File: config.mk
export PLATFORM = ihp-sg13g2
export DESIGN_NAME = map_table_recovery_controller_flat
export DESIGN_NICKNAME = d
export VERILOG_FILES = /design/src/rtl/map_table_recovery_controller_if.sv /design/src/rtl/map_table_recovery_controller.sv /design/src/flat_wrapper.sv
export SDC_FILE = /design/constraint.sdc
export NUM_CORES = 1
export LEC_CHECK = 0
export BUFFER_PORTS_ARGS = -buffer_cell sg13g2_buf_2
export CORE_MARGIN = 20
export CORE_UTILIZATION = 48
export DETAILED_ROUTE_END_ITERATION = 8
export GPL_TIMING_DRIVEN = 0
export PLACE_DENSITY = 0.91
export SLEW_MARGIN = 20
export SYNTH_ARGS = -nofsm -noshare
export SYNTH_HDL_FRONTEND = slang
export SYNTH_SLANG_ARGS = --single-unit
export TNS_END_PERCENT = 5
File: constraint.sdc
create_clock -name CLK -period 2 [get_ports CLK]
set_clock_uncertainty 0.2 [all_clocks]
set_input_delay 0.1 -clock CLK [delete_from_list [all_inputs] [get_ports CLK]]
set_output_delay 0.1 -clock CLK [all_outputs]
set_load 0.02 [all_outputs]
File: src/rtl/map_table_recovery_controller_if.sv
// ---------------------------------------------------------------------------
// map_table_recovery_controller_if
//   Bundles every non-clock/reset signal of the map table recovery controller.
//   Groups:
//     mispredict_*            branch unit -> controller, valid/ready
//     resolve_*               branch unit -> controller, valid/ready
//     rob_tail_index          ROB -> controller, next free ROB slot
//     restore_checkpoint_*    controller -> map table (success returns same cycle)
//     rob_walk_*              controller -> ROB read port, entry fields return
//     revert_*                controller -> map table, one mapping revert
//     dispatch_stall          controller -> front end
//     rob_tail_set_*          controller -> ROB tail truncation
//     recovery_done           controller -> pipeline, completion pulse
//   Modports:
//     master : the controller's view (drives map table / ROB requests)
//     slave  : the surrounding pipeline's view
// ---------------------------------------------------------------------------
interface map_table_recovery_controller_if #(
  parameter int unsigned ROB_INDEX_W = 6,
  parameter int unsigned ARCH_REG_W  = 5,
  parameter int unsigned PHYS_REG_W  = 6,
  parameter int unsigned COLUMN_W    = 2
);

  // Branch mispredict handshake
  logic                   mispredict_valid;
  logic                   mispredict_ready;
  logic [ROB_INDEX_W-1:0] mispredict_ROB_index;
  logic [COLUMN_W-1:0]    mispredict_column;

  // Correct-branch resolve handshake
  logic                   resolve_valid;
  logic                   resolve_ready;
  logic [ROB_INDEX_W-1:0] resolve_ROB_index;
  logic [COLUMN_W-1:0]    resolve_column;

  // ROB tail pointer
  logic [ROB_INDEX_W-1:0] rob_tail_index;

  // Map table checkpoint restore / invalidate
  logic                   restore_checkpoint_valid;
  logic                   restore_checkpoint_speculate_failed;
  logic [ROB_INDEX_W-1:0] restore_checkpoint_ROB_index;
  logic [COLUMN_W-1:0]    restore_checkpoint_safe_column;
  logic                   restore_checkpoint_success;

  // ROB walk read port
  logic [ROB_INDEX_W-1:0] rob_walk_index;
  logic                   rob_walk_writes_reg;
  logic [ARCH_REG_W-1:0]  rob_walk_dest_arch_reg_tag;
  logic [PHYS_REG_W-1:0]  rob_walk_safe_phys_reg_tag;
  logic [PHYS_REG_W-1:0]  rob_walk_speculated_phys_reg_tag;

  // Map table single-mapping revert
  logic                   revert_valid;
  logic [ARCH_REG_W-1:0]  revert_dest_arch_reg_tag;
  logic [PHYS_REG_W-1:0]  revert_safe_dest_phys_reg_tag;
  logic [PHYS_REG_W-1:0]  revert_speculated_dest_phys_reg_tag;

  // Pipeline control
  logic                   dispatch_stall;
  logic                   rob_tail_set_valid;
  logic [ROB_INDEX_W-1:0] rob_tail_set_index;
  logic                   recovery_done;

  modport master (
    input  mispredict_valid, mispredict_ROB_index, mispredict_column,
    output mispredict_ready,
    input  resolve_valid, resolve_ROB_index, resolve_column,
    output resolve_ready,
    input  rob_tail_index,
    output restore_checkpoint_valid, restore_checkpoint_speculate_failed,
    output restore_checkpoint_ROB_index, restore_checkpoint_safe_column,
    input  restore_checkpoint_success,
    output rob_walk_index,
    input  rob_walk_writes_reg, rob_walk_dest_arch_reg_tag,
    input  rob_walk_safe_phys_reg_tag, rob_walk_speculated_phys_reg_tag,
    output revert_valid, revert_dest_arch_reg_tag,
    output revert_safe_dest_phys_reg_tag, revert_speculated_dest_phys_reg_tag,
    output dispatch_stall, rob_tail_set_valid, rob_tail_set_index, recovery_done
  );

  modport slave (
    output mispredict_valid, mispredict_ROB_index, mispredict_column,
    input  mispredict_ready,
    output resolve_valid, resolve_ROB_index, resolve_column,
    input  resolve_ready,
    output rob_tail_index,
    input  restore_checkpoint_valid, restore_checkpoint_speculate_failed,
    input  restore_checkpoint_ROB_index, restore_checkpoint_safe_column,
    output restore_checkpoint_success,
    input  rob_walk_index,
    output rob_walk_writes_reg, rob_walk_dest_arch_reg_tag,
    output rob_walk_safe_phys_reg_tag, rob_walk_speculated_phys_reg_tag,
    input  revert_valid, revert_dest_arch_reg_tag,
    input  revert_safe_dest_phys_reg_tag, revert_speculated_dest_phys_reg_tag,
    input  dispatch_stall, rob_tail_set_valid, rob_tail_set_index, recovery_done
  );

endinterface

File: src/rtl/map_table_recovery_controller.sv
// ---------------------------------------------------------------------------
// map_table_recovery_controller
//   Sequences branch-misprediction recovery of the physical register map
//   table. A mispredict first tries a checkpoint restore; if the map table
//   rejects it, the ROB is walked youngest-to-oldest down to (not including)
//   the branch, reverting one mapping per register-writing entry per cycle.
//   Correct-branch resolves are forwarded to the map table as checkpoint
//   invalidations while idle. Dispatch is stalled for the whole recovery.
//
// Ports:
//   CLK   clock
//   RST   synchronous active-high reset; every output is forced to 0 while high
//   bus   map_table_recovery_controller_if.master
//         (mispredict/resolve handshakes, ROB tail and walk port,
//          checkpoint restore/invalidate, revert, stall, tail truncation,
//          recovery_done)
// ---------------------------------------------------------------------------
module map_table_recovery_controller #(
  parameter int unsigned ROB_INDEX_W = 6,
  parameter int unsigned ARCH_REG_W  = 5,
  parameter int unsigned PHYS_REG_W  = 6,
  parameter int unsigned COLUMN_W    = 2
) (
  input  logic                                   CLK,
  input  logic                                   RST,
  map_table_recovery_controller_if.master        bus
);

  typedef enum logic [1:0] {
    IDLE    = 2'd0,
    RESTORE = 2'd1,
    WALK    = 2'd2,
    DONE    = 2'd3
  } state_t;

  localparam logic [ROB_INDEX_W-1:0] IDX_ONE = ROB_INDEX_W'(1);

  state_t                 state,    state_nxt;
  logic [ROB_INDEX_W-1:0] br_idx,   br_idx_nxt;
  logic [COLUMN_W-1:0]    br_col,   br_col_nxt;
  logic [ROB_INDEX_W-1:0] walk_ptr, walk_ptr_nxt;

  // Oldest entry the walk may touch: the one just younger than the branch
  logic [ROB_INDEX_W-1:0] br_idx_plus1;

  // Combinational output values, gated to zero during reset
  logic                   mispredict_ready_c;
  logic                   resolve_ready_c;
  logic                   rc_valid_c;
  logic                   rc_spec_failed_c;
  logic [ROB_INDEX_W-1:0] rc_rob_index_c;
  logic [COLUMN_W-1:0]    rc_column_c;
  logic [ROB_INDEX_W-1:0] walk_index_c;
  logic                   revert_valid_c;
  logic [ARCH_REG_W-1:0]  revert_arch_c;
  logic [PHYS_REG_W-1:0]  revert_safe_c;
  logic [PHYS_REG_W-1:0]  revert_spec_c;
  logic                   dispatch_stall_c;
  logic                   tail_set_valid_c;
  logic [ROB_INDEX_W-1:0] tail_set_index_c;
  logic                   recovery_done_c;

  assign br_idx_plus1 = br_idx + IDX_ONE;

  // State and recovery context registers
  always_ff @(posedge CLK) begin
    if (RST) begin
      state    <= IDLE;
      br_idx   <= '0;
      br_col   <= '0;
      walk_ptr <= '0;
    end else begin
      state    <= state_nxt;
      br_idx   <= br_idx_nxt;
      br_col   <= br_col_nxt;
      walk_ptr <= walk_ptr_nxt;
    end
  end

  // Next-state and output decode
  always_comb begin
    state_nxt          = state;
    br_idx_nxt         = br_idx;
    br_col_nxt         = br_col;
    walk_ptr_nxt       = walk_ptr;

    mispredict_ready_c = 1'b0;
    resolve_ready_c    = 1'b0;
    rc_valid_c         = 1'b0;
    rc_spec_failed_c   = 1'b0;
    rc_rob_index_c     = '0;
    rc_column_c        = '0;
    walk_index_c       = '0;
    revert_valid_c     = 1'b0;
    revert_arch_c      = '0;
    revert_safe_c      = '0;
    revert_spec_c      = '0;
    dispatch_stall_c   = 1'b0;
    tail_set_valid_c   = 1'b0;
    tail_set_index_c   = '0;
    recovery_done_c    = 1'b0;

    // Reset overrides everything so no partial revert escapes in that cycle
    if (!RST) begin
      case (state)
        IDLE: begin
          mispredict_ready_c = 1'b1;
          if (bus.mispredict_valid) begin
            // Mispredict wins over resolve; the walk starts at the youngest entry
            dispatch_stall_c = 1'b1;
            br_idx_nxt       = bus.mispredict_ROB_index;
            br_col_nxt       = bus.mispredict_column;
            walk_ptr_nxt     = bus.rob_tail_index - IDX_ONE;
            state_nxt        = RESTORE;
          end else begin
            resolve_ready_c = 1'b1;
            if (bus.resolve_valid) begin
              // Invalidate the resolved branch's checkpoint; a reject is harmless
              rc_valid_c       = 1'b1;
              rc_spec_failed_c = 1'b0;
              rc_rob_index_c   = bus.resolve_ROB_index;
              rc_column_c      = bus.resolve_column;
            end
          end
        end

        RESTORE: begin
          dispatch_stall_c = 1'b1;
          rc_valid_c       = 1'b1;
          rc_spec_failed_c = 1'b1;
          rc_rob_index_c   = br_idx;
          rc_column_c      = br_col;
          // Nothing younger than the branch means there is nothing to walk
          if (bus.restore_checkpoint_success || (walk_ptr == br_idx)) begin
            state_nxt = DONE;
          end else begin
            state_nxt = WALK;
          end
        end

        WALK: begin
          dispatch_stall_c = 1'b1;
          walk_index_c     = walk_ptr;
          revert_valid_c   = bus.rob_walk_writes_reg;
          revert_arch_c    = bus.rob_walk_dest_arch_reg_tag;
          revert_safe_c    = bus.rob_walk_safe_phys_reg_tag;
          revert_spec_c    = bus.rob_walk_speculated_phys_reg_tag;
          if (walk_ptr == br_idx_plus1) begin
            state_nxt = DONE;
          end else begin
            walk_ptr_nxt = walk_ptr - IDX_ONE;
          end
        end

        DONE: begin
          dispatch_stall_c = 1'b1;
          tail_set_valid_c = 1'b1;
          tail_set_index_c = br_idx_plus1;
          recovery_done_c  = 1'b1;
          state_nxt        = IDLE;
        end

        default: begin
          state_nxt = IDLE;
        end
      endcase
    end
  end

  // Drive the interface
  assign bus.mispredict_ready                    = mispredict_ready_c;
  assign bus.resolve_ready                       = resolve_ready_c;
  assign bus.restore_checkpoint_valid            = rc_valid_c;
  assign bus.restore_checkpoint_speculate_failed = rc_spec_failed_c;
  assign bus.restore_checkpoint_ROB_index        = rc_rob_index_c;
  assign bus.restore_checkpoint_safe_column      = rc_column_c;
  assign bus.rob_walk_index                      = walk_index_c;
  assign bus.revert_valid                        = revert_valid_c;
  assign bus.revert_dest_arch_reg_tag            = revert_arch_c;
  assign bus.revert_safe_dest_phys_reg_tag       = revert_safe_c;
  assign bus.revert_speculated_dest_phys_reg_tag = revert_spec_c;
  assign bus.dispatch_stall                      = dispatch_stall_c;
  assign bus.rob_tail_set_valid                  = tail_set_valid_c;
  assign bus.rob_tail_set_index                  = tail_set_index_c;
  assign bus.recovery_done                       = recovery_done_c;

endmodule

File: src/flat_wrapper.sv
// flat-port wrapper written by rule: the top's interface ports become plain ports
module map_table_recovery_controller_flat 
#(
  parameter int unsigned ROB_INDEX_W = 6,
  parameter int unsigned ARCH_REG_W  = 5,
  parameter int unsigned PHYS_REG_W  = 6,
  parameter int unsigned COLUMN_W    = 2
)
  (CLK, RST, bus_mispredict_valid, bus_mispredict_ROB_index, bus_mispredict_column, bus_mispredict_ready, bus_resolve_valid, bus_resolve_ROB_index, bus_resolve_column, bus_resolve_ready, bus_rob_tail_index, bus_restore_checkpoint_valid, bus_restore_checkpoint_speculate_failed, bus_restore_checkpoint_ROB_index, bus_restore_checkpoint_safe_column, bus_restore_checkpoint_success, bus_rob_walk_index, bus_rob_walk_writes_reg, bus_rob_walk_dest_arch_reg_tag, bus_rob_walk_safe_phys_reg_tag, bus_rob_walk_speculated_phys_reg_tag, bus_revert_valid, bus_revert_dest_arch_reg_tag, bus_revert_safe_dest_phys_reg_tag, bus_revert_speculated_dest_phys_reg_tag, bus_dispatch_stall, bus_rob_tail_set_valid, bus_rob_tail_set_index, bus_recovery_done);
  map_table_recovery_controller_if #(.ROB_INDEX_W(ROB_INDEX_W), .ARCH_REG_W(ARCH_REG_W), .PHYS_REG_W(PHYS_REG_W), .COLUMN_W(COLUMN_W)) bus_i ();
  input  logic CLK;
  input  logic RST;
  input wire logic [$bits(bus_i.mispredict_valid)-1:0] bus_mispredict_valid;
  input wire logic [$bits(bus_i.mispredict_ROB_index)-1:0] bus_mispredict_ROB_index;
  input wire logic [$bits(bus_i.mispredict_column)-1:0] bus_mispredict_column;
  output wire logic [$bits(bus_i.mispredict_ready)-1:0] bus_mispredict_ready;
  input wire logic [$bits(bus_i.resolve_valid)-1:0] bus_resolve_valid;
  input wire logic [$bits(bus_i.resolve_ROB_index)-1:0] bus_resolve_ROB_index;
  input wire logic [$bits(bus_i.resolve_column)-1:0] bus_resolve_column;
  output wire logic [$bits(bus_i.resolve_ready)-1:0] bus_resolve_ready;
  input wire logic [$bits(bus_i.rob_tail_index)-1:0] bus_rob_tail_index;
  output wire logic [$bits(bus_i.restore_checkpoint_valid)-1:0] bus_restore_checkpoint_valid;
  output wire logic [$bits(bus_i.restore_checkpoint_speculate_failed)-1:0] bus_restore_checkpoint_speculate_failed;
  output wire logic [$bits(bus_i.restore_checkpoint_ROB_index)-1:0] bus_restore_checkpoint_ROB_index;
  output wire logic [$bits(bus_i.restore_checkpoint_safe_column)-1:0] bus_restore_checkpoint_safe_column;
  input wire logic [$bits(bus_i.restore_checkpoint_success)-1:0] bus_restore_checkpoint_success;
  output wire logic [$bits(bus_i.rob_walk_index)-1:0] bus_rob_walk_index;
  input wire logic [$bits(bus_i.rob_walk_writes_reg)-1:0] bus_rob_walk_writes_reg;
  input wire logic [$bits(bus_i.rob_walk_dest_arch_reg_tag)-1:0] bus_rob_walk_dest_arch_reg_tag;
  input wire logic [$bits(bus_i.rob_walk_safe_phys_reg_tag)-1:0] bus_rob_walk_safe_phys_reg_tag;
  input wire logic [$bits(bus_i.rob_walk_speculated_phys_reg_tag)-1:0] bus_rob_walk_speculated_phys_reg_tag;
  output wire logic [$bits(bus_i.revert_valid)-1:0] bus_revert_valid;
  output wire logic [$bits(bus_i.revert_dest_arch_reg_tag)-1:0] bus_revert_dest_arch_reg_tag;
  output wire logic [$bits(bus_i.revert_safe_dest_phys_reg_tag)-1:0] bus_revert_safe_dest_phys_reg_tag;
  output wire logic [$bits(bus_i.revert_speculated_dest_phys_reg_tag)-1:0] bus_revert_speculated_dest_phys_reg_tag;
  output wire logic [$bits(bus_i.dispatch_stall)-1:0] bus_dispatch_stall;
  output wire logic [$bits(bus_i.rob_tail_set_valid)-1:0] bus_rob_tail_set_valid;
  output wire logic [$bits(bus_i.rob_tail_set_index)-1:0] bus_rob_tail_set_index;
  output wire logic [$bits(bus_i.recovery_done)-1:0] bus_recovery_done;
  assign bus_i.mispredict_valid = bus_mispredict_valid;
  assign bus_i.mispredict_ROB_index = bus_mispredict_ROB_index;
  assign bus_i.mispredict_column = bus_mispredict_column;
  assign bus_mispredict_ready = bus_i.mispredict_ready;
  assign bus_i.resolve_valid = bus_resolve_valid;
  assign bus_i.resolve_ROB_index = bus_resolve_ROB_index;
  assign bus_i.resolve_column = bus_resolve_column;
  assign bus_resolve_ready = bus_i.resolve_ready;
  assign bus_i.rob_tail_index = bus_rob_tail_index;
  assign bus_restore_checkpoint_valid = bus_i.restore_checkpoint_valid;
  assign bus_restore_checkpoint_speculate_failed = bus_i.restore_checkpoint_speculate_failed;
  assign bus_restore_checkpoint_ROB_index = bus_i.restore_checkpoint_ROB_index;
  assign bus_restore_checkpoint_safe_column = bus_i.restore_checkpoint_safe_column;
  assign bus_i.restore_checkpoint_success = bus_restore_checkpoint_success;
  assign bus_rob_walk_index = bus_i.rob_walk_index;
  assign bus_i.rob_walk_writes_reg = bus_rob_walk_writes_reg;
  assign bus_i.rob_walk_dest_arch_reg_tag = bus_rob_walk_dest_arch_reg_tag;
  assign bus_i.rob_walk_safe_phys_reg_tag = bus_rob_walk_safe_phys_reg_tag;
  assign bus_i.rob_walk_speculated_phys_reg_tag = bus_rob_walk_speculated_phys_reg_tag;
  assign bus_revert_valid = bus_i.revert_valid;
  assign bus_revert_dest_arch_reg_tag = bus_i.revert_dest_arch_reg_tag;
  assign bus_revert_safe_dest_phys_reg_tag = bus_i.revert_safe_dest_phys_reg_tag;
  assign bus_revert_speculated_dest_phys_reg_tag = bus_i.revert_speculated_dest_phys_reg_tag;
  assign bus_dispatch_stall = bus_i.dispatch_stall;
  assign bus_rob_tail_set_valid = bus_i.rob_tail_set_valid;
  assign bus_rob_tail_set_index = bus_i.rob_tail_set_index;
  assign bus_recovery_done = bus_i.recovery_done;
  map_table_recovery_controller #(.ROB_INDEX_W(ROB_INDEX_W), .ARCH_REG_W(ARCH_REG_W), .PHYS_REG_W(PHYS_REG_W), .COLUMN_W(COLUMN_W)) u_core (.CLK(CLK), .RST(RST), .bus(bus_i));
endmodule
File: ihp-sg13g2_excerpts/config.mk
# Excerpt of ihp-sg13g2/config.mk
# The design's config.mk overrides what is set with ?=.
export DONT_USE_CELLS += \
sg13g2_lgcp_1 \
sg13g2_sighold \
sg13g2_slgcp_1 \
sg13g2_dfrbp_2
export IO_PLACER_V ?= Metal2
export IO_PLACER_H ?= Metal3
export MIN_ROUTING_LAYER    ?= Metal2
export MAX_ROUTING_LAYER    ?= Metal5
File: ihp-sg13g2_excerpts/tech.lef
# Excerpt of ihp-sg13g2/lef/sg13g2_tech.lef
LAYER Metal2
  TYPE ROUTING ;
  DIRECTION VERTICAL ;
  PITCH 0.48 ;
  WIDTH 0.20 ;
END Metal2
LAYER Metal3
  TYPE ROUTING ;
  DIRECTION HORIZONTAL ;
  PITCH 0.42 ;
  WIDTH 0.20 ;
END Metal3
LAYER Metal4
  TYPE ROUTING ;
  DIRECTION VERTICAL ;
  PITCH 0.48 ;
  WIDTH 0.20 ;
END Metal4
LAYER Metal5
  TYPE ROUTING ;
  DIRECTION HORIZONTAL ;
  PITCH 0.42 ;
  WIDTH 0.20 ;
END Metal5
# Excerpt of ihp-sg13g2/lef/sg13g2_stdcell.lef
SITE CoreSite
  CLASS CORE ;
  SIZE 0.48 BY 3.78 ;
END CoreSite
File: ihp-sg13g2_excerpts/setRC.tcl
# Excerpt of ihp-sg13g2/setRC.tcl
# Resistance in kohm and capacitance in pF, per um of wire. Final timing uses extracted values instead.
set_layer_rc -layer Metal2 -resistance 2.53519E-03 -capacitance 1.69121E-04
set_layer_rc -layer Metal3 -resistance 1.54329E-03 -capacitance 1.82832E-04
set_layer_rc -layer Metal4 -resistance 6.31424E-04 -capacitance 1.66454E-04
set_layer_rc -layer Metal5 -resistance 6.84051E-04 -capacitance 8.57431E-05
set_wire_rc -signal -resistance 2.07259E-03 -capacitance 1.73072E-04
set_wire_rc -clock -resistance 2.48603E-03 -capacitance 1.44812E-04
File: ihp-sg13g2_excerpts/cells.lib
/* An excerpt, not the whole library; the values are those that the flow read. Cells: for some kinds
   of gate, the type with the most instances after synthesis (run 1). It also covers part of the
   worst setup path after synthesis (run 1). Some of that path's arcs have their delay table, with
   only the index points near the path's slews and loads. Where several tables fit an arc's edges,
   the slowest sets its delay; tables that set no delay on this path are left out. Everything else
   is left out. */
/* ihp-sg13g2/lib/sg13g2_stdcell_typ_1p20V_25C.lib */
library (sg13g2_stdcell_typ_1p20V_25C) {
  delay_model : table_lookup;
  capacitive_load_unit (1,pf);
  leakage_power_unit : "1pW";
  time_unit : "1ns";
  voltage_unit : "1V";
  input_threshold_pct_fall : 50;
  input_threshold_pct_rise : 50;
  nom_temperature : 25;
  nom_voltage : 1.2;
  output_threshold_pct_fall : 50;
  output_threshold_pct_rise : 50;
  slew_lower_threshold_pct_fall : 20;
  slew_lower_threshold_pct_rise : 20;
  slew_upper_threshold_pct_fall : 80;
  slew_upper_threshold_pct_rise : 80;
  operating_conditions (sg13g2_stdcell_typ_1p20V_25C) {
    process : 1;
    temperature : 25;
    voltage : 1.2;
  }
  lu_table_template (TIMING_DELAY_7x7ds1) {
    variable_1 : input_net_transition;
    variable_2 : total_output_net_capacitance;
  }
  cell (sg13g2_a221oi_1) {
    area : 14.5152;
    pin (Y) {
      direction : "output";
      function : "!((A1*A2)+(B1*B2)+C1)";
      timing () {
        related_pin : "A1";
        timing_sense : negative_unate;
        timing_type : combinational;
        when : "(A2 * B1 * !B2 * !C1)";
        cell_rise (TIMING_DELAY_7x7ds1) {
          index_1 ("0.0186, 0.0966, 0.174");
          index_2 ("0.001, 0.0234, 0.039");
          values ( \
            "0.10679, 0.30735, 0.444921", \
            "0.135137, 0.3378, 0.475713", \
            "0.154811, 0.360753, 0.498959" \
          );
        }
      }
    }
    pin (A1) {
      direction : "input";
      capacitance : 0.00296655;
      rise_capacitance : 0.00294125;
      fall_capacitance : 0.00299185;
    }
    pin (A2) {
      direction : "input";
      capacitance : 0.00300247;
      rise_capacitance : 0.00305076;
      fall_capacitance : 0.00295419;
    }
    pin (B1) {
      direction : "input";
      capacitance : 0.00292453;
      rise_capacitance : 0.00291621;
      fall_capacitance : 0.00293285;
    }
    pin (B2) {
      direction : "input";
      capacitance : 0.00302059;
      rise_capacitance : 0.00308525;
      fall_capacitance : 0.00295594;
    }
    pin (C1) {
      direction : "input";
      capacitance : 0.0028559;
      rise_capacitance : 0.00293337;
      fall_capacitance : 0.00277843;
    }
  }
  cell (sg13g2_and2_1) {
    area : 9.072;
    cell_leakage_power : 137.61;
    pin (X) {
      direction : "output";
      function : "(A*B)";
    }
    pin (A) {
      direction : "input";
      capacitance : 0.00254256;
      rise_capacitance : 0.00254437;
      fall_capacitance : 0.00254074;
    }
    pin (B) {
      direction : "input";
      capacitance : 0.00253612;
      rise_capacitance : 0.0025895;
      fall_capacitance : 0.00248274;
    }
  }
  cell (sg13g2_buf_8) {
    area : 23.5872;
    pin (X) {
      direction : "output";
      function : "A";
      timing () {
        related_pin : "A";
        timing_sense : positive_unate;
        timing_type : combinational;
        cell_rise (TIMING_DELAY_7x7ds1) {
          index_1 ("0.0186, 0.0966");
          index_2 ("0.001, 0.1872, 0.312");
          values ( \
            "0.0558704, 0.128711, 0.172578", \
            "0.0936785, 0.167695, 0.211413" \
          );
        }
      }
    }
    pin (A) {
      direction : "input";
      capacitance : 0.00856578;
      rise_capacitance : 0.00870885;
      fall_capacitance : 0.00842272;
    }
  }
  cell (sg13g2_dfrbpq_1) {
    area : 48.9888;
    cell_leakage_power : 510.516;
    pin (Q) {
      direction : "output";
      function : "IQ";
      timing () {
        related_pin : "CLK";
        timing_sense : non_unate;
        timing_type : rising_edge;
        cell_rise (TIMING_DELAY_7x7ds1) {
          index_1 ("0.0186, 0.0966");
          index_2 ("0.001, 0.0234");
          values ( \
            "0.156312, 0.221556", \
            "0.193883, 0.259702" \
          );
        }
      }
    }
    pin (CLK) {
      direction : "input";
      capacitance : 0.00276968;
      rise_capacitance : 0.00296935;
      fall_capacitance : 0.00253673;
    }
    pin (D) {
      direction : "input";
      capacitance : 0.00141962;
      rise_capacitance : 0.00140953;
      fall_capacitance : 0.00142972;
    }
    pin (RESET_B) {
      direction : "input";
      capacitance : 0.00508666;
      rise_capacitance : 0.00509659;
      fall_capacitance : 0.00507838;
    }
    ff (IQ,IQN) {
      clear : "RESET_B'";
      clocked_on : "CLK";
      next_state : "D";
    }
  }
  cell (sg13g2_nand2_1) {
    area : 7.2576;
    cell_leakage_power : 81.2456;
    pin (Y) {
      direction : "output";
      function : "!(A*B)";
    }
    pin (A) {
      direction : "input";
      capacitance : 0.00288593;
      rise_capacitance : 0.00292764;
      fall_capacitance : 0.00284422;
    }
    pin (B) {
      direction : "input";
      capacitance : 0.00297812;
      rise_capacitance : 0.00309603;
      fall_capacitance : 0.0028602;
    }
  }
  cell (sg13g2_nand4_1) {
    area : 10.8864;
    pin (Y) {
      direction : "output";
      function : "!(A*B*C*D)";
      timing () {
        related_pin : "C";
        timing_sense : negative_unate;
        timing_type : combinational;
        cell_fall (TIMING_DELAY_7x7ds1) {
          index_1 ("0.0186, 0.0966, 0.174");
          index_2 ("0.001, 0.0234");
          values ( \
            "0.0791897, 0.257114", \
            "0.10484, 0.287102", \
            "0.122763, 0.31317" \
          );
        }
      }
    }
    pin (A) {
      direction : "input";
      capacitance : 0.00287103;
      rise_capacitance : 0.00290247;
      fall_capacitance : 0.00283958;
    }
    pin (B) {
      direction : "input";
      capacitance : 0.00301034;
      rise_capacitance : 0.00310698;
      fall_capacitance : 0.00291369;
    }
    pin (C) {
      direction : "input";
      capacitance : 0.00302907;
      rise_capacitance : 0.00313842;
      fall_capacitance : 0.00291972;
    }
    pin (D) {
      direction : "input";
      capacitance : 0.00299934;
      rise_capacitance : 0.00312127;
      fall_capacitance : 0.00287742;
    }
  }
  cell (sg13g2_nor2_1) {
    area : 7.2576;
    cell_leakage_power : 82.9235;
    pin (Y) {
      direction : "output";
      function : "!(A+B)";
    }
    pin (A) {
      direction : "input";
      capacitance : 0.00304068;
      rise_capacitance : 0.00301218;
      fall_capacitance : 0.00306918;
    }
    pin (B) {
      direction : "input";
      capacitance : 0.00291906;
      rise_capacitance : 0.00299277;
      fall_capacitance : 0.00284534;
    }
  }
  cell (sg13g2_or4_1) {
    area : 14.5152;
    pin (X) {
      direction : "output";
      function : "(A+B+C+D)";
      timing () {
        related_pin : "D";
        timing_sense : positive_unate;
        timing_type : combinational;
        cell_rise (TIMING_DELAY_7x7ds1) {
          index_1 ("0.0186, 0.0966, 0.174");
          index_2 ("0.001, 0.0234");
          values ( \
            "0.0574762, 0.123888", \
            "0.0945454, 0.161884", \
            "0.11793, 0.186683" \
          );
        }
      }
    }
    pin (A) {
      direction : "input";
      capacitance : 0.00258785;
      rise_capacitance : 0.00260102;
      fall_capacitance : 0.00257468;
    }
    pin (B) {
      direction : "input";
      capacitance : 0.00249715;
      rise_capacitance : 0.00253225;
      fall_capacitance : 0.00246206;
    }
    pin (C) {
      direction : "input";
      capacitance : 0.00246439;
      rise_capacitance : 0.00251537;
      fall_capacitance : 0.00241342;
    }
    pin (D) {
      direction : "input";
      capacitance : 0.00238229;
      rise_capacitance : 0.00248657;
      fall_capacitance : 0.00227801;
    }
  }
  cell (sg13g2_xor2_1) {
    area : 14.5152;
    pin (X) {
      direction : "output";
      function : "(A^B)";
      timing () {
        related_pin : "B";
        timing_sense : positive_unate;
        timing_type : combinational;
        when : "!A";
        cell_fall (TIMING_DELAY_7x7ds1) {
          index_1 ("0.0966, 0.174, 0.3294");
          index_2 ("0.001, 0.0234, 0.039");
          values ( \
            "0.112178, 0.174534, 0.210026", \
            "0.133433, 0.197358, 0.233275", \
            "0.163567, 0.230612, 0.266597" \
          );
        }
      }
    }
    pin (A) {
      direction : "input";
      capacitance : 0.00574527;
      rise_capacitance : 0.00581365;
      fall_capacitance : 0.00567688;
    }
    pin (B) {
      direction : "input";
      capacitance : 0.00513561;
      rise_capacitance : 0.00521677;
      fall_capacitance : 0.00505445;
    }
  }
}
# The excerpt's cells in the synthesized netlist (run 1)
[synth_cell_usage] lib_cell="nand2_1" n=30 total_area_um2=217.7
[synth_cell_usage] lib_cell="and2_1" n=27 total_area_um2=244.9
[synth_cell_usage] lib_cell="nor2_1" n=17 total_area_um2=123.4
[synth_cell_usage] lib_cell="dfrbpq_1" n=16 total_area_um2=783.8
[synth_cell_usage] lib_cell="xor2_1" n=8 total_area_um2=116.1
[synth_cell_usage] lib_cell="or4_1" n=3 total_area_um2=43.5
[synth_cell_usage] lib_cell="nand4_1" n=3 total_area_um2=32.7
[synth_cell_usage] lib_cell="buf_8" n=2 total_area_um2=47.2
[synth_cell_usage] lib_cell="a221oi_1" n=2 total_area_um2=29.0
[synth_cell_usage] lib_cell="types not in the excerpt (22)" n=112 total_area_um2=1124.4
[synth_cell_usage] lib_cell="total" n=220 total_area_um2=2762.8

# Cell delays on the worst setup path before layout (run 1)
# OpenSTA, ideal clock, no wires.
[synth_launch] path_type="register -> register" launch_clock_arrival_ns=0.0000
[synth_path_arcs] lib_cell="dfrbpq_1" arc="CLK to Q" edges="rise to rise" input_transition_ns=0.0000 load_cap_pF=0.0087 cell_delay_ns=0.1698
[synth_path_arcs] lib_cell="buf_8" arc="A to X" edges="rise to rise" input_transition_ns=0.0467 load_cap_pF=0.0324 cell_delay_ns=0.0819
[synth_path_arcs] lib_cell="nand4_1" arc="C to Y" edges="rise to fall" input_transition_ns=0.0307 load_cap_pF=0.0154 cell_delay_ns=0.1980
[synth_path_arcs] lib_cell="xor2_1" arc="B to X" edges="fall to fall" input_transition_ns=0.2072 load_cap_pF=0.0030 cell_delay_ns=0.1456
[synth_path_arcs] lib_cell="a221oi_1" arc="A1 to Y" edges="fall to rise" input_transition_ns=0.0709 load_cap_pF=0.0025 cell_delay_ns=0.1392
[synth_path_arcs] lib_cell="or4_1" arc="D to X" edges="rise to rise" input_transition_ns=0.1016 load_cap_pF=0.0087 cell_delay_ns=0.1192
[synth_path_arcs] lib_cell="buf_8" arc="A to X" edges="rise to rise" input_transition_ns=0.0488 load_cap_pF=0.0346 cell_delay_ns=0.0838
[synth_path_arcs] lib_cell="mux2_2" arc="S to X" edges="rise to fall" input_transition_ns=0.0319 load_cap_pF=0.0060 cell_delay_ns=0.1742
[synth_path_arcs] lib_cell="a21oi_2" arc="A2 to Y" edges="fall to rise" input_transition_ns=0.0418 load_cap_pF=0.0014 cell_delay_ns=0.0604
[synth_capture] t_arrival_ns=1.1720 required_ns=1.6757 setup_slack_ns=0.5037

==> metrics.txt, run 1 <==
# TYPE chip_impl_metric gauge
chip_impl_info{name="run_status",value="completed"} 1
chip_impl_metric{name="detailedPlacementHpwl",unit="um"} 6660
chip_impl_metric{name="cts_max_level",unit=""} 2
chip_impl_metric{name="clock_path_buffers",unit=""} 2
chip_impl_metric{name="grt_max_degree",unit=""} 9
chip_impl_metric{name="cts_made_buffers",unit=""} 5
chip_impl_metric{name="top_level_ports",unit=""} 90
chip_impl_metric{name="die_width",unit="um"} 116
chip_impl_metric{name="well_tap_count",unit=""} 0
chip_impl_metric{name="ff2ff_setup_slack",unit="ns"} 0.14
chip_impl_info{name="worst_setup_path_start_kind",value="register"} 1
chip_impl_info{name="r2r-end",value="u_core.br_idx[2]$_SDFFE_PP0P_"} 1
chip_impl_metric{name="floorplan.core_area",unit="mm^2"} 0.00541
chip_impl_metric{name="globalRoute.totalOverflow",unit=""} 0
chip_impl_metric{name="antenna_left",unit=""} 0
chip_impl_info{name="critical-path-top-delay-family",value="buffers and inverters"} 1
chip_impl_metric{name="area_growth",unit="%"} 47.9
chip_impl_metric{name="timing.fmax",unit="MHz"} 538
chip_impl_info{name="r2r-start",value="u_core.state[0]$_SDFFE_PP0P_"} 1
chip_impl_metric{name="height_of_the_die",unit="um"} 116
chip_impl_info{name="yosys_most_used_dff",value="dfrbpq_1"} 1
chip_impl_metric{name="static_leakage",unit="uW"} 0.115
chip_impl_info{name="min-delay-path-class",value="primary input to register"} 1
chip_impl_metric{name="dpl.cell_count",unit=""} 338
chip_impl_metric{name="detailedPlace.worstSlack",unit="ns"} -0.0148
chip_impl_metric{name="worst_r2r_path_depth",unit=""} 8
chip_impl_info{name="layout_commonest_cell",value="buf_2"} 1
chip_impl_info{name="crit_path_cell_trace",value="nor2_1 -> nand2_1 -> buf_1 -> buf_1 -> buf_1 -> nand2_1 -> a21oi_1 -> dlygate4sd3_1"} 1
chip_impl_metric{name="hold-path-cell-count",unit=""} 4
chip_impl_metric{name="final-hold-violation-count",unit=""} 0
chip_impl_info{name="grt_setup_unrepaired",value="false"} 1
chip_impl_metric{name="fanout_violations",unit=""} 0
chip_impl_metric{name="insertedDiodeCount",unit=""} 0
chip_impl_metric{name="slew-limit-headroom",unit="%"} 91.8
chip_impl_info{name="cts_tree",value="built"} 1
chip_impl_metric{name="detail_route.iter0.violations",unit=""} 139
chip_impl_metric{name="cp.buffers_inverters",unit=""} 4
chip_impl_metric{name="required",unit="ns"} 1.86
chip_impl_metric{name="mapped_cell_area",unit="mm^2"} 0.00276
chip_impl_metric{name="drt_pre_antenna_iters",unit=""} 4
chip_impl_metric{name="post_synth_num_cell_types",unit=""} 31
chip_impl_metric{name="detail_route.wirelength",unit="um"} 8910
chip_impl_metric{name="routed_wire_length_per_instance",unit="um"} 24.9
chip_impl_metric{name="report.final.setup_viol",unit=""} 0
chip_impl_metric{name="synthesis.instances",unit=""} 220
chip_impl_metric{name="maxSlewViolCount",unit=""} 0
chip_impl_metric{name="synth_seq_cells",unit=""} 16
chip_impl_metric{name="pwr_density_cell",unit="mW/mm^2"} 284
chip_impl_metric{name="finished_layout_cells",unit=""} 358
chip_impl_metric{name="vias_post_dr",unit=""} 2052
chip_impl_metric{name="vias_per_cell",unit=""} 5.73
chip_impl_info{name="hold_start",value="bus_rob_tail_index[3]"} 1
chip_impl_metric{name="cts.sinks",unit=""} 16
chip_impl_metric{name="min_tclk_post_route",unit="ns"} 1.86
chip_impl_metric{name="drive_above_1_share",unit="%"} 29.9
chip_impl_metric{name="nets",unit=""} 405
chip_impl_metric{name="yosysWarningCount",unit=""} 1
chip_impl_metric{name="postSynthAreaPerCell",unit="um^2"} 12.6
chip_impl_metric{name="critical_path_peak_fanout",unit=""} 8
chip_impl_metric{name="maxCapViolCount",unit=""} 0
chip_impl_metric{name="post-route-drc-count",unit=""} 0
chip_impl_info{name="worst-setup-path-type",value="register to register"} 1
chip_impl_metric{name="grt_antenna_before_repair",unit=""} 0
chip_impl_info{name="cp-end-kind",value="register"} 1
chip_impl_metric{name="number_of_global_route_vias_before_repair",unit=""} 1959
chip_impl_info{name="crit_top_cell",value="buf_1"} 1
chip_impl_metric{name="num_rows",unit=""} 19
chip_impl_metric{name="worst-endpoint-arrival",unit="ns"} 1.72
chip_impl_metric{name="clk_latency",unit="ns"} 0.18
chip_impl_metric{name="start_util",unit="%"} 51.1
chip_impl_metric{name="timing.final.ws_setup",unit="ns"} 0.142
chip_impl_metric{name="die-area",unit="mm^2"} 0.0134
chip_impl_info{name="whs_endpoint",value="u_core.walk_ptr[3]$_SDFFE_PP0P_"} 1
chip_impl_metric{name="clk_pin_slew",unit="ns"} 0.04
chip_impl_metric{name="grt_use_total",unit="%"} 9.09
chip_impl_metric{name="cpPeakStageDelay",unit="ns"} 0.39
chip_impl_info{name="slowest_stage_cell_crit_path",value="dlygate4sd3_1"} 1
chip_impl_info{name="layout.cells.most_common_list",value="buf_2, nand2_1, and2_1"} 1
chip_impl_metric{name="synth_seq_area_share",unit="%"} 28.4
chip_impl_metric{name="grt_first_pass_wirelength",unit="um"} 13700
chip_impl_metric{name="place.port_buffers",unit=""} 89
chip_impl_info{name="ctsRootBufferMaster",value="buf_4"} 1
chip_impl_metric{name="timing_worst_slew_pin_value",unit="ns"} 0.205
chip_impl_metric{name="globalplace.congestion",unit=""} 0.543
chip_impl_metric{name="min_period_over_period",unit="%"} 92.9
chip_impl_metric{name="vdd_drop_max",unit="V"} 0.00224
## worst max-delay path by stage
| stage | depth (start not counted) | start | end |
|---|---|---|---|
| finish | 8 | u_core.state[0]$_SDFFE_PP0P_ | u_core.br_idx[2]$_SDFFE_PP0P_ |
| global route | 11 | u_core.br_idx[2]$_SDFFE_PP0P_ | u_core.walk_ptr[4]$_SDFFE_PP0P_ |
| CTS | 11 | u_core.br_idx[2]$_SDFFE_PP0P_ | u_core.walk_ptr[4]$_SDFFE_PP0P_ |
| detailed placement | 10 | u_core.br_idx[2]$_SDFFE_PP0P_ | u_core.walk_ptr[4]$_SDFFE_PP0P_ |
| global placement | 7 | u_core.br_idx[1]$_SDFFE_PP0P_ | u_core.walk_ptr[2]$_SDFFE_PP0P_ |
| floorplan | 8 | u_core.br_idx[2]$_SDFFE_PP0P_ | u_core.walk_ptr[2]$_SDFFE_PP0P_ |
## layer usage
metal,GRT usage (%),wire [um],part of all wire (%)
Metal3,11.7,3200,36
Metal4,0.385,740,8.3
Metal2,26.3,4950,56
Metal5,0,19,0.21
## power breakdown
part | total (uW) | switching [uW] | internal, uW
sequential | 532 | 36.4 | 495
clock | 168 | 76.5 | 91.6
combinational | 462 | 244 | 218
## tightest hold or removal path: stages
cell and delay, ns:
buf_2 0.07, a21oi_1 0.05, a22oi_1 0.07, a21oi_1 0.07
## cell families (layout without fill, tap and decap cells)
| family | after synthesis | in the layout | share of synthesized area, % |
|---|---|---|---|
| AO/OA/AOI/OAI | 45 | 45 | 16.8 |
| multiplexers | 4 | 4 | 2.69 |
| AND/OR/NAND/NOR | 107 | 107 | 34.1 |
| flip-flops | 16 | 16 | 28.4 |
| XOR/XNOR | 16 | 16 | 8.41 |
| other | 1 | 16 | 0.263 |
| buffers and inverters | 31 | 154 | 9.39 |
## registers in the layout (all words and copies together), names as in the netlist
name	flops
u_core.state	2
u_core.walk_ptr	6
u_core.br_col	2
u_core.br_idx	6
## through the flow
step	hold slack [ns]	utilization, %	cell area (um^2)	power, uW	setup TNS [ns]
final	0.0174	75.5	4090	1160	0
after global routing	0.0253	75.5	4090	1220	0
after CTS	0.00588	75.4	4080	1150	0
after detailed placement	0.0716	69.9	3780	959	-0.0208
after global placement	0.0688	68.0	3680	931	0
after floorplan	0.00204	-	2870	817	0
## cells in the mapped netlist (3+ instances only)
cell type,count,share of area (%)
buf_4,4,2.1
nand2_1,30,7.9
a21o_1,4,1.8
xnor2_1,8,4.2
or2_1,3,0.99
o21ai_1,8,2.6
buf_1,10,2.6
dfrbpq_1,16,28
nand4_1,3,1.2
a22oi_1,14,5.5
a21oi_1,16,5.3
or4_1,3,1.6
nor3_1,7,2.3
nor2b_1,4,1.3
and2_1,27,8.9
nor2_1,17,4.5
inv_1,15,3.0
xor2_1,8,4.2
mux2_1,3,2.0
nor4_1,4,1.6
## area by class of cell
cell class | count | area (um^2)
multi-input cells | 172 | 1710
fillers | 252 | 1330
repair buffers | 118 | 1140
flip-flops and latches | 16 | 784
plain buffers | 16 | 178
tie cells | 16 | 116
inverters | 15 | 81.6
clock buffers | 5 | 72.6
## timing repair
item / 4_1_cts / 5_1_grt
hold buffers: 13 / 0
setup endpoints to repair: 4 / 7
gates resized for setup: 0 / 3
endpoints found under the hold margin: 12 / 0
pin swaps: 1 / 0
setup buffers: 2 / 0
No activity file was read; power rests on OpenSTA's default activity.
==> run 2, diff against run 1 <==
- CORE_UTILIZATION: 48 -> 43
- PLACE_DENSITY: 0.91 -> 0.86
- clock period: 2 -> 1.5 ns (I/O delays scaled with it)
==> run 2 against run 1 <==
The run now ends with setup timing unresolved; worst hold slack got worse by 0.0037 ns; sequential share of layout area fell by 0.64 points; cell count rose by 4.2%; sequential cell count did not move; largest power group unchanged.
==> metrics.txt, run 2 (synthesized netlist as in run 1, its figures left out) <==
# TYPE chip_impl_metric gauge
chip_impl_info{name="layout_commonest_cell",value="buf_2"} 1
chip_impl_metric{name="well_tap_count",unit=""} 0
chip_impl_metric{name="globalRoute.totalOverflow",unit=""} 0
chip_impl_info{name="cts_tree",value="built"} 1
chip_impl_metric{name="final-hold-violation-count",unit=""} 0
chip_impl_metric{name="top_level_ports",unit=""} 90
chip_impl_info{name="run_status",value="complete, but fails checks"} 1
chip_impl_metric{name="route.metal4.wl",unit="um"} 562
chip_impl_metric{name="clk_pin_slew",unit="ns"} 0.04
chip_impl_metric{name="routed_wire_length_per_instance",unit="um"} 25.1
chip_impl_metric{name="critical_path_peak_fanout",unit=""} 8
chip_impl_metric{name="grt_antenna_before_repair",unit=""} 0
chip_impl_metric{name="route.metal3.wl",unit="um"} 3410
chip_impl_metric{name="finished_layout_cells",unit=""} 373
chip_impl_info{name="worst-setup-path-type",value="register to register"} 1
chip_impl_metric{name="fin_util",unit="%"} 71.0
chip_impl_metric{name="worst-endpoint-arrival",unit="ns"} 1.47
chip_impl_info{name="cp-end-kind",value="register"} 1
chip_impl_metric{name="report.final.setup_viol",unit=""} 7
chip_impl_metric{name="grt_use_total",unit="%"} 8.40
chip_impl_metric{name="vias_post_dr",unit=""} 2149
chip_impl_metric{name="drt_pre_antenna_iters",unit=""} 4
chip_impl_metric{name="cts_made_buffers",unit=""} 5
chip_impl_info{name="ctsRootBufferMaster",value="buf_4"} 1
chip_impl_metric{name="floorplan.core_area",unit="mm^2"} 0.00602
chip_impl_metric{name="num_rows",unit=""} 20
chip_impl_metric{name="fin_total_pwr",unit="uW"} 1600
chip_impl_metric{name="timing_worst_slew_pin_value",unit="ns"} 0.251
chip_impl_info{name="min-delay-path-class",value="primary input to register"} 1
chip_impl_metric{name="place.port_buffers",unit=""} 89
chip_impl_metric{name="insertedDiodeCount",unit=""} 0
chip_impl_metric{name="maxSlewViolCount",unit=""} 0
chip_impl_metric{name="vdd_drop_max",unit="V"} 0.00480
chip_impl_metric{name="grt_first_pass_wirelength",unit="um"} 13400
chip_impl_metric{name="fanout_violations",unit=""} 0
chip_impl_metric{name="pwr_density_cell",unit="mW/mm^2"} 375
chip_impl_metric{name="area_growth",unit="%"} 54.8
chip_impl_metric{name="metal2_length",unit="um"} 5400
chip_impl_metric{name="static_leakage",unit="uW"} 0.143
chip_impl_metric{name="detail_route.wirelength",unit="um"} 9370
chip_impl_metric{name="die_width",unit="um"} 120
chip_impl_metric{name="timing.fmax",unit="MHz"} 613
chip_impl_info{name="failed_checks",value="setup timing"} 1
chip_impl_info{name="grt_setup_unrepaired",value="true"} 1
chip_impl_metric{name="cts.sinks",unit=""} 16
chip_impl_metric{name="height_of_the_die",unit="um"} 120
chip_impl_metric{name="vias_per_cell",unit=""} 5.76
chip_impl_metric{name="post-route-drc-count",unit=""} 0
chip_impl_metric{name="required",unit="ns"} 1.34
chip_impl_metric{name="number_of_global_route_vias_before_repair",unit=""} 1912
chip_impl_metric{name="dpl.cell_count",unit=""} 338
chip_impl_metric{name="clock_path_buffers",unit=""} 2
chip_impl_metric{name="timing.final.ws_setup",unit="ns"} -0.130
chip_impl_metric{name="min_tclk_post_route",unit="ns"} 1.63
chip_impl_metric{name="cts_max_level",unit=""} 2
chip_impl_metric{name="dp_area",unit="mm^2"} 0.00378
chip_impl_info{name="biggestRegsByFlops",value="u_core.br_idx: 6 flops, u_core.walk_ptr: 6 flops"} 1
chip_impl_metric{name="drive_above_1_share",unit="%"} 34.3
chip_impl_metric{name="slew-limit-headroom",unit="%"} 90.0
chip_impl_info{name="worst_setup_path_start_kind",value="register"} 1
chip_impl_metric{name="final_cell_area",unit="mm^2"} 0.00428
chip_impl_metric{name="grt_max_degree",unit=""} 9
chip_impl_metric{name="clk_latency",unit="ns"} 0.19
chip_impl_metric{name="maxCapViolCount",unit=""} 0
chip_impl_metric{name="globalplace.congestion",unit=""} 0.506
chip_impl_metric{name="die-area",unit="mm^2"} 0.0144
chip_impl_metric{name="antenna_left",unit=""} 0
chip_impl_metric{name="detail_route.iter0.violations",unit=""} 112
chip_impl_metric{name="start_util",unit="%"} 45.9
chip_impl_metric{name="min_period_over_period",unit="%"} 109
chip_impl_metric{name="detailedPlacementHpwl",unit="um"} 6760
chip_impl_info{name="layout.cells.most_common_list",value="buf_2, nand2_1, and2_1, buf_1, tiehi"} 1
chip_impl_metric{name="nets",unit=""} 420
-- run 2: changes by cell type in the layout (fill, tap and decap cells not counted), moves of 2 or more --
cell and delta:
buf_2 +7, dfrbpq_1 -5, dfrbpq_2 +5, buf_1 +4
buf_4 +4, nor2_1 -2, nor2_2 +2, nor4_1 -2
nor4_2 +2
-- run 2: critical path, stage by stage, from the launching register on --
cell      delay, ns
dfrbpq_1       0.29
xnor2_1        0.19
nor3_1         0.14
nor2_1         0.07
or4_1          0.25
buf_1          0.09
a21o_1         0.11
a221oi_1       0.14
-- run 2: power breakdown --
part | switching (uW) | internal, uW | total (uW)
combinational | 347 | 314 | 661
clock | 109 | 122 | 231
sequential | 48.5 | 664 | 712
total | 504 | 1100 | 1600
-- run 2: metrics by stage --
step / hold slack (ns) / TNS (ns) / setup WS (ns)
floorplan: -0.0230 / 0 / 0.00366
global placement: 0.0436 / -0.671 / -0.127
detailed placement: 0.0501 / -3.21 / -0.524
CTS: 0.00105 / -0.500 / -0.102
global route: 0.0127 / -1.09 / -0.159
finish: 0.0138 / -0.622 / -0.130
-- run 2: per-layer routing --
| layer | up-vias | track usage, % | part of all wire [%] |
|---|---|---|---|
| Metal5 | - | 0 | 0 |
| Metal4 | 0 | 0.134 | 6.0 |
| Metal2 | 984 | 24.6 | 58 |
| Metal3 | 119 | 10.7 | 36 |
| Metal1 | 1046 | - | - |
-- run 2: repair_timing --
action                                  4_1_cts  5_1_grt
hold buffers                                 14        0
endpoints found under the setup margin       33       39
setup buffers                                 6       13
gates resized for setup                      21       12
hold endpoints to repair                     11        0
pin swaps                                     6        5
-- run 2: worst paths after layout --
path | start | to | slack (ns) | cells after the start
min reg2reg | u_core.br_col[1]$_SDFFE_PP0P_ | u_core.br_col[1]$_SDFFE_PP0P_ | 0.11 | 2
max reg2reg | u_core.walk_ptr[3]$_SDFFE_PP0P_ | u_core.state[0]$_SDFFE_PP0P_ | -0.13 | 7
min | bus_rob_tail_index[4] | u_core.walk_ptr[4]$_SDFFE_PP0P_ | 0.01 | 4
max | u_core.walk_ptr[3]$_SDFFE_PP0P_ | u_core.state[0]$_SDFFE_PP0P_ | -0.13 | 7
-- run 2: cell type report --
class / count / area [um^2]
multi-input cells: 172 / 1750
fillers: 281 / 1750
repair buffers: 135 / 1330
flip-flops and latches: 16 / 793
plain buffers: 14 / 132
tie cells: 16 / 116
inverters: 15 / 81.6
clock buffers: 5 / 72.6
